<file path="config.mk">
export PLATFORM = asap7
export DESIGN_NAME = mmio_uart
export DESIGN_NICKNAME = d
export VERILOG_FILES = /design/src/rtl/mmio_uart.sv
export SDC_FILE = /design/constraint.sdc
export NUM_CORES = 1
export LEC_CHECK = 0
export BUFFER_PORTS_ARGS = -buffer_cell BUFx2_ASAP7_75t_R
export CORE_MARGIN = 1
export CORE_UTILIZATION = 50
export CORNER = BC
export CTS_CLUSTER_SIZE = 28
export DETAILED_ROUTE_END_ITERATION = 6
export GPL_ROUTABILITY_DRIVEN = 0
export GPL_TIMING_DRIVEN = 0
export PLACE_DENSITY = 0.78
export SLEW_MARGIN = 0
export SYNTH_ARGS = -nofsm -noshare
export SYNTH_HDL_FRONTEND = slang
export SYNTH_SLANG_ARGS = --single-unit
</file>
<file path="constraint.sdc">
# times in ps, capacitances in fF
create_clock -name clk -period 320 [get_ports clk]
set_input_delay 64 -clock clk [delete_from_list [all_inputs] [get_ports clk]]
set_output_delay 64 -clock clk [all_outputs]
set_load 2 [all_outputs]
</file>
<file path="src/rtl/mmio_uart.sv">
// -----------------------------------------------------------------------------
// mmio_uart
//   Memory-mapped 8N1 UART peripheral that sits on the MEM-stage data bus next
//   to the data memory. Three word registers are decoded from the byte address:
//     BASE_ADDR + 0 : UART_TXD  (R/W, write starts a frame when allowed)
//     BASE_ADDR + 4 : UART_RXD  (R,   read clears rx_valid)
//     BASE_ADDR + 8 : UART_CON  (R/W, read clears tx_done, write sets [1:0])
//   UART_CON = {tx_busy, rx_valid, tx_done, tx_en, rx_en}.
//
// Ports
//   clk         system clock, all state updates on the rising edge
//   reset       synchronous, active-low reset
//   Address     MEM-stage byte address
//   Write_data  store data ([7:0] for TXD, [1:0] for CON)
//   MemRead     load strobe for this cycle
//   MemWrite    store strobe for this cycle
//   Read_data   combinational, zero-extended read data (0 when not selected)
//   hit         Address matches one of the three registers exactly
//   uart_rx     asynchronous serial input
//   uart_tx     serial output, idles high
//   UART_TXD    last accepted transmit byte
//   UART_RXD    last correctly framed received byte
//   UART_CON    control/status register
// -----------------------------------------------------------------------------
module mmio_uart #(
  parameter int unsigned CLKS_PER_BIT = 868,
  parameter logic [31:0] BASE_ADDR    = 32'h4000_0018
) (
  input  logic        clk,
  input  logic        reset,
  input  logic [31:0] Address,
  input  logic [31:0] Write_data,
  input  logic        MemRead,
  input  logic        MemWrite,
  output logic [31:0] Read_data,
  output logic        hit,
  input  logic        uart_rx,
  output logic        uart_tx,
  output logic [7:0]  UART_TXD,
  output logic [7:0]  UART_RXD,
  output logic [4:0]  UART_CON
);

  localparam int unsigned CW = (CLKS_PER_BIT > 1) ? $clog2(CLKS_PER_BIT) : 1;

  // Last count of a full bit period, and of the half period used to land the
  // receiver's sampling point in the middle of each bit.
  localparam logic [CW-1:0] BIT_LAST  = CW'(CLKS_PER_BIT - 1);
  localparam logic [CW-1:0] HALF_LAST = CW'(CLKS_PER_BIT / 2 - 1);

  localparam logic [31:0] TXD_ADDR = BASE_ADDR;
  localparam logic [31:0] RXD_ADDR = BASE_ADDR + 32'd4;
  localparam logic [31:0] CON_ADDR = BASE_ADDR + 32'd8;

  typedef enum logic [1:0] {
    ST_IDLE  = 2'd0,
    ST_START = 2'd1,
    ST_DATA  = 2'd2,
    ST_STOP  = 2'd3
  } uart_state_e;

  // ---------------------------------------------------------------------------
  // Bus decode
  // ---------------------------------------------------------------------------
  logic sel_txd, sel_rxd, sel_con;
  logic rd_rxd, rd_con, wr_txd, wr_con;

  // Exact word-address compare: misaligned addresses never select a register.
  assign sel_txd = (Address == TXD_ADDR);
  assign sel_rxd = (Address == RXD_ADDR);
  assign sel_con = (Address == CON_ADDR);
  assign hit     = sel_txd | sel_rxd | sel_con;

  assign rd_rxd  = sel_rxd & MemRead;
  assign rd_con  = sel_con & MemRead;
  assign wr_txd  = sel_txd & MemWrite;
  assign wr_con  = sel_con & MemWrite;

  // Only the low byte of store data is ever consumed.
  logic unused_wdata;
  assign unused_wdata = ^Write_data[31:8];

  // ---------------------------------------------------------------------------
  // Register state
  // ---------------------------------------------------------------------------
  logic          rx_en_q, rx_en_d;
  logic          tx_en_q, tx_en_d;
  logic          tx_done_q, tx_done_d;
  logic          rx_valid_q, rx_valid_d;
  logic [7:0]    txd_q, txd_d;
  logic [7:0]    rxd_q, rxd_d;
  logic          tx_busy;

  uart_state_e   tx_state_q, tx_state_d;
  logic [CW-1:0] tx_cnt_q, tx_cnt_d;
  logic [2:0]    tx_bit_q, tx_bit_d;
  logic          tx_line_q, tx_line_d;
  logic          tx_start;
  logic          tx_complete;

  logic          rx_sync1_q, rx_sync2_q;
  uart_state_e   rx_state_q, rx_state_d;
  logic [CW-1:0] rx_cnt_q, rx_cnt_d;
  logic [2:0]    rx_bit_q, rx_bit_d;
  logic [7:0]    rx_shift_q, rx_shift_d;
  logic          rx_done;

  // The transmitter is busy exactly while its FSM is outside IDLE; the accept
  // edge moves it to START, and the final STOP edge returns it to IDLE.
  assign tx_busy  = (tx_state_q != ST_IDLE);

  assign UART_CON = {tx_busy, rx_valid_q, tx_done_q, tx_en_q, rx_en_q};
  assign UART_TXD = txd_q;
  assign UART_RXD = rxd_q;
  assign uart_tx  = tx_line_q;

  // ---------------------------------------------------------------------------
  // Read data mux
  // ---------------------------------------------------------------------------
  always_comb begin
    // NOTE: every combinationally assigned signal gets a default first so
    // that no path leaves it unassigned, which would infer a latch.
    Read_data = '0;
    if (MemRead) begin
      if (sel_txd)      Read_data = {24'b0, txd_q};
      else if (sel_rxd) Read_data = {24'b0, rxd_q};
      else if (sel_con) Read_data = {27'b0, UART_CON};
    end
  end

  // ---------------------------------------------------------------------------
  // Control/status next state
  // ---------------------------------------------------------------------------
  // A TXD write only starts a frame when enabled and idle; otherwise it is
  // dropped entirely.
  assign tx_start = wr_txd & tx_en_q & ~tx_busy;

  always_comb begin
    rx_en_d    = rx_en_q;
    tx_en_d    = tx_en_q;
    txd_d      = txd_q;
    rxd_d      = rxd_q;
    tx_done_d  = tx_done_q;
    rx_valid_d = rx_valid_q;

    if (wr_con) begin
      rx_en_d = Write_data[0];
      tx_en_d = Write_data[1];
    end

    if (tx_start) txd_d = Write_data[7:0];

    // Status set beats the read-clear when both land on the same edge.
    if (tx_complete)  tx_done_d = 1'b1;
    else if (rd_con)  tx_done_d = 1'b0;

    if (rx_done) begin
      rxd_d      = rx_shift_q;
      rx_valid_d = 1'b1;
    end else if (rd_rxd) begin
      rx_valid_d = 1'b0;
    end
  end

  // ---------------------------------------------------------------------------
  // TX FSM next state
  // ---------------------------------------------------------------------------
  always_comb begin
    tx_state_d  = tx_state_q;
    tx_cnt_d    = tx_cnt_q;
    tx_bit_d    = tx_bit_q;
    tx_complete = 1'b0;

    unique case (tx_state_q)
      ST_IDLE: begin
        if (tx_start) begin
          tx_state_d = ST_START;
          tx_cnt_d   = '0;
        end
      end
      ST_START: begin
        if (tx_cnt_q == BIT_LAST) begin
          tx_state_d = ST_DATA;
          tx_cnt_d   = '0;
          tx_bit_d   = 3'd0;
        end else begin
          tx_cnt_d = tx_cnt_q + 1'b1;
        end
      end
      ST_DATA: begin
        if (tx_cnt_q == BIT_LAST) begin
          tx_cnt_d = '0;
          if (tx_bit_q == 3'd7) tx_state_d = ST_STOP;
          else                  tx_bit_d   = tx_bit_q + 3'd1;
        end else begin
          tx_cnt_d = tx_cnt_q + 1'b1;
        end
      end
      ST_STOP: begin
        if (tx_cnt_q == BIT_LAST) begin
          tx_state_d  = ST_IDLE;
          tx_cnt_d    = '0;
          tx_complete = 1'b1;
        end else begin
          tx_cnt_d = tx_cnt_q + 1'b1;
        end
      end
      default: tx_state_d = ST_IDLE;
    endcase

    // The serial line is registered from the next state so the pin changes
    // on the same edge as the state and never glitches on decode.
    unique case (tx_state_d)
      ST_START: tx_line_d = 1'b0;
      ST_DATA:  tx_line_d = txd_d[tx_bit_d];
      default:  tx_line_d = 1'b1;
    endcase
  end

  // ---------------------------------------------------------------------------
  // RX FSM next state
  // ---------------------------------------------------------------------------
  always_comb begin
    rx_state_d = rx_state_q;
    rx_cnt_d   = rx_cnt_q;
    rx_bit_d   = rx_bit_q;
    rx_shift_d = rx_shift_q;
    rx_done    = 1'b0;

    if (!rx_en_q) begin
      rx_state_d = ST_IDLE;
      rx_cnt_d   = '0;
      rx_bit_d   = 3'd0;
    end else begin
      unique case (rx_state_q)
        ST_IDLE: begin
          if (!rx_sync2_q) begin
            rx_state_d = ST_START;
            rx_cnt_d   = '0;
          end
        end
        ST_START: begin
          // Re-check the line half a bit in; a high level means the falling
          // edge was a glitch, not a start bit.
          if (rx_cnt_q == HALF_LAST) begin
            rx_cnt_d = '0;
            if (rx_sync2_q) begin
              rx_state_d = ST_IDLE;
            end else begin
              rx_state_d = ST_DATA;
              rx_bit_d   = 3'd0;
            end
          end else begin
            rx_cnt_d = rx_cnt_q + 1'b1;
          end
        end
        ST_DATA: begin
          if (rx_cnt_q == BIT_LAST) begin
            rx_cnt_d   = '0;
            rx_shift_d = {rx_sync2_q, rx_shift_q[7:1]};
            if (rx_bit_q == 3'd7) rx_state_d = ST_STOP;
            else                  rx_bit_d   = rx_bit_q + 3'd1;
          end else begin
            rx_cnt_d = rx_cnt_q + 1'b1;
          end
        end
        ST_STOP: begin
          if (rx_cnt_q == BIT_LAST) begin
            rx_cnt_d   = '0;
            rx_state_d = ST_IDLE;
            // A low stop bit is a framing error: the byte is dropped.
            rx_done    = rx_sync2_q;
          end else begin
            rx_cnt_d = rx_cnt_q + 1'b1;
          end
        end
        default: rx_state_d = ST_IDLE;
      endcase
    end
  end

  // ---------------------------------------------------------------------------
  // State registers
  // ---------------------------------------------------------------------------
  always_ff @(posedge clk) begin
    // NOTE: reset is sampled synchronously here, so it only takes effect on a
    // clock edge and aborts any frame in flight at that edge.
    if (!reset) begin
      rx_en_q    <= 1'b0;
      tx_en_q    <= 1'b0;
      tx_done_q  <= 1'b0;
      rx_valid_q <= 1'b0;
      txd_q      <= '0;
      rxd_q      <= '0;
      tx_state_q <= ST_IDLE;
      tx_cnt_q   <= '0;
      tx_bit_q   <= 3'd0;
      tx_line_q  <= 1'b1;
      rx_sync1_q <= 1'b1;
      rx_sync2_q <= 1'b1;
      rx_state_q <= ST_IDLE;
      rx_cnt_q   <= '0;
      rx_bit_q   <= 3'd0;
      rx_shift_q <= '0;
    end else begin
      // NOTE: all sequential state uses non-blocking assignments so every
      // register samples its pre-edge inputs, e.g. the two synchronizer flops.
      rx_en_q    <= rx_en_d;
      tx_en_q    <= tx_en_d;
      tx_done_q  <= tx_done_d;
      rx_valid_q <= rx_valid_d;
      txd_q      <= txd_d;
      rxd_q      <= rxd_d;
      tx_state_q <= tx_state_d;
      tx_cnt_q   <= tx_cnt_d;
      tx_bit_q   <= tx_bit_d;
      tx_line_q  <= tx_line_d;
      rx_sync1_q <= uart_rx;
      rx_sync2_q <= rx_sync1_q;
      rx_state_q <= rx_state_d;
      rx_cnt_q   <= rx_cnt_d;
      rx_bit_q   <= rx_bit_d;
      rx_shift_q <= rx_shift_d;
    end
  end

endmodule

</file>
==> impl_metrics.env, run 1 <==
export IMPL_critical_path_class="input pin to primary output"
export IMPL_cpPeakStageDelay_ps=38
export IMPL_setup_ws_ps=7.20
export IMPL_leakage_uw=0.0407
export IMPL_ys_warn_count=1
export IMPL_cts_hold_fix_buffers=0
export IMPL_drt_iter0_drc=97
export IMPL_crit_top_cell="BUFx2"
export IMPL_fin_hold_ws_ps=31.3
export IMPL_finalNonFillerCells=632
export IMPL_fmax_mhz=3200
export IMPL_synth_compound_area_frac=0.180
export IMPL_tightest_slew_ps=91.8
export IMPL_drive_gt1_frac=0.410
export IMPL_vias=4142
export IMPL_insertion_delay_ps=46
export IMPL_p_per_area_nw_per_um2=8510
export IMPL_yosys_area_share_adder=0
export IMPL_netlist_area_sq_um=51.9
export IMPL_via_per_inst=6.55
export IMPL_avgRoutedWirePerCell_um=1.75
export IMPL_nets=622
export IMPL_path_max_fanout=10
export IMPL_period_minus_slack_ps=313
export IMPL_antenna_left=0
export IMPL_yosysTopAreaCell="DFFHQNx1"
export IMPL_coreArea_sq_um=101
export IMPL_synth_cell_type_count=40
export IMPL_dieArea_sq_um=148
export IMPL_synthesis_instances=442
export IMPL_path_clk_slew_ps=22
export IMPL_critical_path_arrival_ps=249
export IMPL_post_route_period_util=0.977
export IMPL_cts_sinks=61
export IMPL_pre_cts_slack_ps=-16.4
export IMPL_htreeDepth=3
export IMPL_cts_tree="built"
export IMPL_grt_max_degree=11
export IMPL_crit_family="simple AND/OR/NAND/NOR gates"
export IMPL_ioPinCount=124
export IMPL_status="finished, final reports clean"
export IMPL_required_ps=256
export IMPL_wl_mm=1.11
export IMPL_start_kind="input pin"
export IMPL_synth_top_area_frac=0.343
export IMPL_synth_seq_area_share=0.343
export IMPL_synth_comb_area_leader="simple AND/OR/NAND/NOR gates"
export IMPL_grt_usage=0.0915
export IMPL_synth_simple_area_share=0.333
export IMPL_dp_cells=614
export IMPL_grt_overflow_total=0
export IMPL_avgSynthCellArea_sq_um=0.117
export IMPL_rows=37
export IMPL_grt_setup_unrepaired="no"
export IMPL_crit_path_top_delay_cell="AND5x1"
export IMPL_grt_pass1_vias=3922
export IMPL_setup_viol=0
export IMPL_hpwl_um=889
export IMPL_cp_end_kind="primary output"
export IMPL_ys_flop_type="DFFHQNx1"
export IMPL_drv_cap=0
export IMPL_fp_dieW_um=12.2
export IMPL_firstDrtPassIters=4
export IMPL_postSynth_asyncResetShare=0
export IMPL_netlist_top_cells_area="DFFHQNx1 34%, INVx1 6.2%, NAND2x1 6.2%, OA211x2 5.6%, BUFx2 5.5%"
export IMPL_numCtsBuffers=9
export IMPL_yosysMostFrequentCell="INVx1"
export IMPL_area_delta_synth_final_pct=20.5
export IMPL_max_slew_margin=0.713
export IMPL_initial_core_util=0.512
export IMPL_clk_path_buf_depth=2
export IMPL_synth_common_cells="74 x INVx1, 61 x DFFHQNx1, 39 x BUFx2, 37 x NAND2x1, 28 x AND3x1"
export IMPL_skew_ps=4.02
export IMPL_vdd_drop_max_mv=3.36
export IMPL_n_antenna_cell=0
export IMPL_port_buffers=75
export IMPL_drv_slew=0
export IMPL_cp_buffers_inverters=4
export IMPL_ys_ff_latch=61
export IMPL_crit_chain="BUFx2 > OR4x2 > NOR2x1 > AND5x1 > BUFx3 > NAND2x2 > OA222x2 > INVx1 > BUFx2"
export IMPL_hp_class="flop to flop"
export IMPL_drc_errors=0
export IMPL_hold_violations=0
export IMPL_die_y_um=12.2
export IMPL_grt_pass1_wl_mm=1.78
export IMPL_cts_root_buf="BUFx2"
export IMPL_synth_xor_area_share=0.0155
==> cell usage in the layout, fill, tap and decap left out, drive strengths merged, types with 15 or more instances in the layout <==
master / n
NOR2: 19
OR4: 19
AND3: 28
BUF: 133
AND2: 17
OA211: 25
TIELO: 24
NAND2: 37
INV: 77
OR3: 23
AND4: 15
DFFHQN: 61
==> final timing paths <==
path,from,slack [ps],end,cells after the start
worst min register to register,rx_sync1_q,31,rx_sync2_q,1
worst max-delay path,Address[13],7,Read_data[1],9
worst max register to register,tx_cnt_q[0],47,uart_tx,8
worst min-delay path,rx_sync1_q,31,rx_sync2_q,1
==> state kept, by name (all words and copies together), names as in the netlist <==
name        flops
UART_RXD        8
UART_TXD        8
rx_bit_q        3
rx_cnt_q       10
rx_en_q         1
rx_shift_q      8
rx_state_q      2
rx_sync1_q      1
rx_sync2_q      1
rx_valid_q      1
tx_bit_q        3
tx_cnt_q       10
tx_done_q       1
tx_en_q         1
tx_state_q      2
uart_tx         1
==> metrics by stage <==
stage	cell area [sq um]	util	power [uW]	TNS (ps)
4_1_cts	62.5	0.616	532	0
3_3_place_gp	60.5	0.597	333	-38.6
3_5_place_dp	60.5	0.597	333	-48.0
5_1_grt	62.5	0.616	545	0
6_report	62.5	0.616	532	0
2_1_floorplan	52.9	-	318	0
==> logic make-up after synthesis <==
logic type / Yosys count
compound gates: 79
xor+xnor: 5
buf+inv: 117
flops: 61
other cells: 1
simple gates: 179
==> repair_timing <==
item,in CTS,in global routing
gates resized for setup,4,1
endpoints found under the setup margin,3,5
setup buffers,2,0
pin swaps,3,3
==> layout make-up <==
| class | instances | area, sq um |
|---|---|---|
| flip-flops and latches | 61 | 17.8 |
| multi-input cells | 263 | 27.7 |
| repair buffers | 77 | 5.64 |
| well taps | 74 | 2.16 |
| tie cells | 24 | 1.05 |
| clock buffers | 14 | 1.43 |
| plain buffers | 42 | 3.24 |
| clock inverters | 2 | 0.146 |
| inverters | 75 | 3.38 |
| fillers | 570 | 38.9 |
==> where the power goes <==
group          leakage, uW  internal, uW  total [uW]  switching, uW
sequential         0.00997           285         286          0.304
combinational       0.0296          17.9        36.6           18.7
clock              0.00116           101         209            108
==> layer usage <==
metal | track usage | routed length [um] | up-vias
M4 | 0.0417 | 131 | 58
M7 | 0 | 0 | -
M5 | 0.0304 | 39 | 0
M2 | 0.194 | 409 | 2128
M1 | - | - | 1692
M3 | 0.183 | 528 | 264
M6 | 0 | 0 | 0
No activity file was read; power rests on OpenSTA's default activity.
==> run 2, diff against run 1 <==
--- a/config.mk
+++ b/config.mk
@@ -14,7 +14,9 @@
 export GPL_ROUTABILITY_DRIVEN = 0
 export GPL_TIMING_DRIVEN = 0
 export PLACE_DENSITY = 0.78
+export SETUP_SLACK_MARGIN = 30.0
 export SLEW_MARGIN = 0
 export SYNTH_ARGS = -nofsm -noshare
 export SYNTH_HDL_FRONTEND = slang
 export SYNTH_SLANG_ARGS = --single-unit
+export TNS_END_PERCENT = 10
==> run 2 against run 1 <==
Compared with the run above:
- power increased by 0.62%
- sequential power hardly changed
- register-to-register slack barely moved
- hold slack worse by 1.3 ps
- fmax grew 2.4%
- sequential share of layout area is 0.28 points lower
- wire length shrank 0.36%
- clock power about the same
- largest cell class unchanged
- largest power group unchanged
==> impl_metrics.env, run 2 (synthesis results as in run 1) <==
export IMPL_status="finished, final reports clean"
export IMPL_dr_wl_m4_um=136
export IMPL_start_kind="input pin"
export IMPL_path_max_fanout=5
export IMPL_setup_viol=0
export IMPL_rrSetupSlack_ps=46
export IMPL_crit_path_top_delay_cell="OR4x2"
export IMPL_path_clk_slew_ps=26
export IMPL_drive_gt1_frac=0.415
export IMPL_cts_root_buf="BUFx2"
export IMPL_wl_mm=1.10
export IMPL_fp_dieW_um=12.2
export IMPL_leakage_uw=0.0416
export IMPL_ioPinCount=124
export IMPL_clk_path_buf_depth=2
export IMPL_n_antenna_cell=0
export IMPL_post_route_period_util=0.955
export IMPL_max_slew_margin=0.721
export IMPL_avgRoutedWirePerCell_um=1.75
export IMPL_insertion_delay_ps=47
export IMPL_crit_chain="BUFx2 > OR4x2 > OR2x4 > OR4x2 > NOR2x2 > NAND2x2 > OA222x2 > INVx2 > BUFx3"
export IMPL_firstDrtPassIters=3
export IMPL_dieArea_sq_um=148
export IMPL_initial_core_util=0.512
export IMPL_crit_family="simple AND/OR/NAND/NOR gates"
export IMPL_fmax_mhz=3270
export IMPL_cts_sinks=61
export IMPL_hold_violations=0
export IMPL_cts_hold_fix_buffers=0
export IMPL_layout_common_cells="114 x BUFx2, 73 x INVx1, 61 x DFFHQNx1, 34 x NAND2x1, 28 x AND3x1"
export IMPL_cts_tree="built"
export IMPL_cp_end_kind="primary output"
export IMPL_grt_setup_unrepaired="yes"
export IMPL_antenna_left=0
export IMPL_via_per_inst=6.57
export IMPL_hp_class="flop to flop"
export IMPL_grt_max_degree=12
export IMPL_critical_path_arrival_ps=242
export IMPL_drc_errors=0
export IMPL_port_buffers=75
export IMPL_m3WireLength_um=523
export IMPL_p_per_area_nw_per_um2=8480
export IMPL_period_minus_slack_ps=306
export IMPL_power_total_uw=535
export IMPL_coreArea_sq_um=101
export IMPL_grt_usage=0.0924
export IMPL_cp_buffers_inverters=3
export IMPL_area_delta_synth_final_pct=21.7
export IMPL_critical_path_class="input pin to primary output"
export IMPL_crit_top_cell="OR4x2"
export IMPL_tightest_slew_ps=89.2
export IMPL_layout_commonest_cell="BUFx2"
export IMPL_hpwl_um=885
export IMPL_required_ps=256
export IMPL_grt_overflow_total=0
export IMPL_drv_cap=0
export IMPL_nets=621
export IMPL_grt_pass1_wl_mm=1.77
export IMPL_rows=37
export IMPL_drv_slew=0
export IMPL_skew_ps=4.42
export IMPL_place_area_sq_um=60.6
export IMPL_die_y_um=12.2
export IMPL_top_regs="rx_cnt_q (10), tx_cnt_q (10)"
export IMPL_vias=4148
export IMPL_wl_m2_um=402
export IMPL_final_cell_area_sq_um=63.1
export IMPL_vdd_drop_max_mv=3.89
export IMPL_dp_cells=614
export IMPL_cpPeakStageDelay_ps=38
export IMPL_htreeDepth=3
export IMPL_finalNonFillerCells=631
export IMPL_grt_pass1_vias=3917
export IMPL_drt_iter0_drc=82
export IMPL_fin_tns_setup_ps=0
export IMPL_numCtsBuffers=9
run 2: cell count changes in the layout (fill, tap and decap cells not counted), moves of 2 or more:
cell	previous run	this run
BUFx6f	2	6
BUFx4f	2	0
BUFx12	2	0
INVx5	0	2
BUFx2	123	114
BUFx3	4	9
run 2: repair_timing:
| item | 4_1_cts | 5_1_grt |
|---|---|---|
| resized for setup | 23 | 1 |
| setup buffers | 1 | 0 |
| endpoints found under the setup margin | 8 | 8 |
| pin swaps | 8 | 2 |
run 2: path summary, 6_finish.rpt:
path / from / endpoint / cells past startpoint
hold / removal: rx_sync1_q / rx_sync2_q / 1
setup / recovery: Address[25] / Read_data[0] / 9
setup reg to reg: tx_cnt_q[0] / uart_tx / 8
hold reg to reg: rx_sync1_q / rx_sync2_q / 1
run 2: final cells by class:
class / count / area [sq um]
Buffer: 42 / 3.30
Clock inverter: 4 / 0.350
Timing Repair Buffer: 76 / 5.88
Sequential cell: 61 / 17.8
Tap cell: 74 / 2.16
Multi-Input combinational cell: 263 / 28.0
Tie cell: 24 / 1.05
Fill cell: 556 / 38.3
Clock buffer: 12 / 1.24
Inverter: 75 / 3.40
run 2: metrics by stage:
stage / utilization / worst slack (ps) / hold WS, ps
floorplan: - / 32.7 / 30.4
global placement: 0.598 / -6.14 / 33.6
detailed placement: 0.598 / -8.12 / 34.2
CTS: 0.621 / 13.7 / 28.9
global route: 0.622 / 10.0 / 25.7
finish: 0.622 / 14.4 / 29.9
run 2: power breakdown:
| part | internal (uW) | total (uW) | switching, uW |
|---|---|---|---|
| clock | 95.1 | 212 | 116 |
| combinational | 18.9 | 37.8 | 19.0 |
| sequential | 285 | 286 | 0.258 |
| total | 399 | 535 | 136 |
run 2: layer usage:
metal / part of all wire / global-route usage
M7: 0 / 0
M6: 0 / 0
M5: 0.038 / 0.0370
M4: 0.12 / 0.0444
M3: 0.47 / 0.179
M2: 0.36 / 0.194
==> run 3, diff against run 2 <==
--- a/config.mk
+++ b/config.mk
@@ -7,13 +7,13 @@
 export LEC_CHECK = 0
 export BUFFER_PORTS_ARGS = -buffer_cell BUFx2_ASAP7_75t_R
 export CORE_MARGIN = 1
-export CORE_UTILIZATION = 50
+export CORE_UTILIZATION = 53
 export CORNER = BC
 export CTS_CLUSTER_SIZE = 28
 export DETAILED_ROUTE_END_ITERATION = 6
 export GPL_ROUTABILITY_DRIVEN = 0
 export GPL_TIMING_DRIVEN = 0
-export PLACE_DENSITY = 0.78
+export PLACE_DENSITY = 0.82
 export SETUP_SLACK_MARGIN = 30.0
 export SLEW_MARGIN = 0
 export SYNTH_ARGS = -nofsm -noshare
==> run 3 against run 2 <==
Compared with the run above:
- sequential cell count is the same
- critical path depth is the same
- global-route usage grew 0.47 points
- worst setup slack lost 1.9 ps
- clock skew grew 0.12 ps
- sequential power is essentially flat
- fmax shrank 0.61%
- via count grew 2.5%
- critical endpoint is now Read_data[5]
- largest cell class unchanged
- highest routed layer unchanged
==> impl_metrics.env, run 3 (synthesis results as in run 1) <==
export IMPL_status="finished, final reports clean"
export IMPL_numCtsBuffers=9
export IMPL_fp_dieW_um=11.9
export IMPL_skew_ps=4.54
export IMPL_leakage_uw=0.0418
export IMPL_drt_iter0_drc=45
export IMPL_period_minus_slack_ps=307
export IMPL_fin_tns_setup_ps=0
export IMPL_post_route_period_util=0.961
export IMPL_grt_pass1_wl_mm=1.76
export IMPL_wl_mm=1.12
export IMPL_start_kind="input pin"
export IMPL_grt_setup_unrepaired="yes"
export IMPL_tightest_slew_ps=91.2
export IMPL_required_ps=256
export IMPL_critical_path_arrival_ps=243
export IMPL_nets=623
export IMPL_crit_chain="BUFx2 > OR4x2 > OR2x4 > OR4x2 > NOR2x2 > NAND2x2 > BUFx3 > OAI22x1 > BUFx2"
export IMPL_area_delta_synth_final_pct=21.7
export IMPL_critical_path_class="input pin to primary output"
export IMPL_vias=4251
export IMPL_fmax_mhz=3250
export IMPL_drv_cap=0
export IMPL_top_regs="rx_cnt_q (10), tx_cnt_q (10)"
export IMPL_cts_hold_fix_buffers=0
export IMPL_die_y_um=11.9
export IMPL_clk_path_buf_depth=2
export IMPL_insertion_delay_ps=46
export IMPL_avgRoutedWirePerCell_um=1.77
export IMPL_dp_cells=612
export IMPL_grt_max_degree=11
export IMPL_hold_violations=0
export IMPL_drive_gt1_frac=0.412
export IMPL_rows=36
export IMPL_cts_root_buf="BUFx2"
export IMPL_ioPinCount=124
export IMPL_grt_pass1_vias=3929
export IMPL_drc_errors=0
export IMPL_crit_path_top_delay_cell="OR4x2"
export IMPL_max_slew_margin=0.715
export IMPL_p_per_area_nw_per_um2=8630
export IMPL_htreeDepth=3
export IMPL_n_fill_cell=521
export IMPL_port_buffers=75
export IMPL_utilization=0.661
export IMPL_layout_common_cells="115 x BUFx2, 74 x INVx1, 61 x DFFHQNx1, 34 x NAND2x1, 28 x AND3x1"
export IMPL_via_per_inst=6.75
export IMPL_fin_hold_ws_ps=26.4
export IMPL_finalNonFillerCells=630
export IMPL_drv_slew=0
export IMPL_power_total_uw=544
export IMPL_layout_commonest_cell="BUFx2"
export IMPL_path_clk_slew_ps=25
export IMPL_setup_viol=0
export IMPL_cp_end_kind="primary output"
export IMPL_firstDrtPassIters=4
export IMPL_dieArea_sq_um=141
export IMPL_cpPeakStageDelay_ps=38
export IMPL_hpwl_um=888
export IMPL_grt_usage=0.0971
export IMPL_vdd_drop_max_mv=4.18
export IMPL_path_max_fanout=5
export IMPL_antenna_left=0
export IMPL_initial_core_util=0.543
export IMPL_grt_overflow_total=0
export IMPL_coreArea_sq_um=95.5
export IMPL_cts_sinks=61
export IMPL_cts_tree="built"
export IMPL_hp_class="flop to flop"
export IMPL_n_antenna_cell=0
## run 3: cell count changes in the layout (fill, tap and decap cells not counted), sizes merged
cell / change
BUF: +3
INV: -2
## run 3: where the power goes
group / switching (uW) / internal [uW]
registers: 0.255 / 285
logic: 19.1 / 18.8
clock network: 107 / 114
total: 126 / 418
## run 3: through the flow
stage               setup WS, ps  area, sq um
finish                      12.6         63.1
global route                9.13         63.1
CTS                         13.4         63.0
detailed placement         -1.65         60.6
global placement            2.18         60.6
floorplan                   32.7         53.0
## run 3: worst paths after layout
kind	start	endpoint	slack [ps]	cells past startpoint
min reg2reg	rx_sync1_q	rx_sync2_q	26	1
min	rx_sync1_q	rx_sync2_q	26	1
max reg2reg	tx_cnt_q[0]	uart_tx	51	8
max	Address[26]	Read_data[5]	13	9
## run 3: routing by layer
layer / global-route usage / vias to the layer above / routed length [um]
M5: 0.0323 / 0 / 82
M7: 0 / - / 0
M2: 0.210 / 2180 / 395
M6: 0 / 0 / 0
M1: - / 1693 / -
M3: 0.192 / 295 / 523
M4: 0.0416 / 83 / 117
## run 3: layout make-up
class	count	area [sq um]	share of cell area
inverter	75	3.38	0.0536
sequential	61	17.8	0.282
tie	24	1.05	0.0166
clock buffer	13	1.52	0.0240
tap	72	2.10	0.0333
buffer	42	3.30	0.0522
clock inverter	2	0.146	0.00231
timing repair buffer	78	6.05	0.0959
multi-input combinational	263	27.8	0.440
## run 3: critical path: cells and delay by family
| kind | cells | cell delay (ps) |
|---|---|---|
| AOI/OAI and AO/OA | 1 | 8 |
| buffers and inverters | 3 | 46 |
| and+or+nand+nor | 5 | 122 |
## run 3: timing repair
action	in CTS	in global routing
resized for setup	19	2
endpoints found under the hold margin	0	0
endpoints found under the setup margin	8	9
pin swaps	9	2
setup buffers	3	0
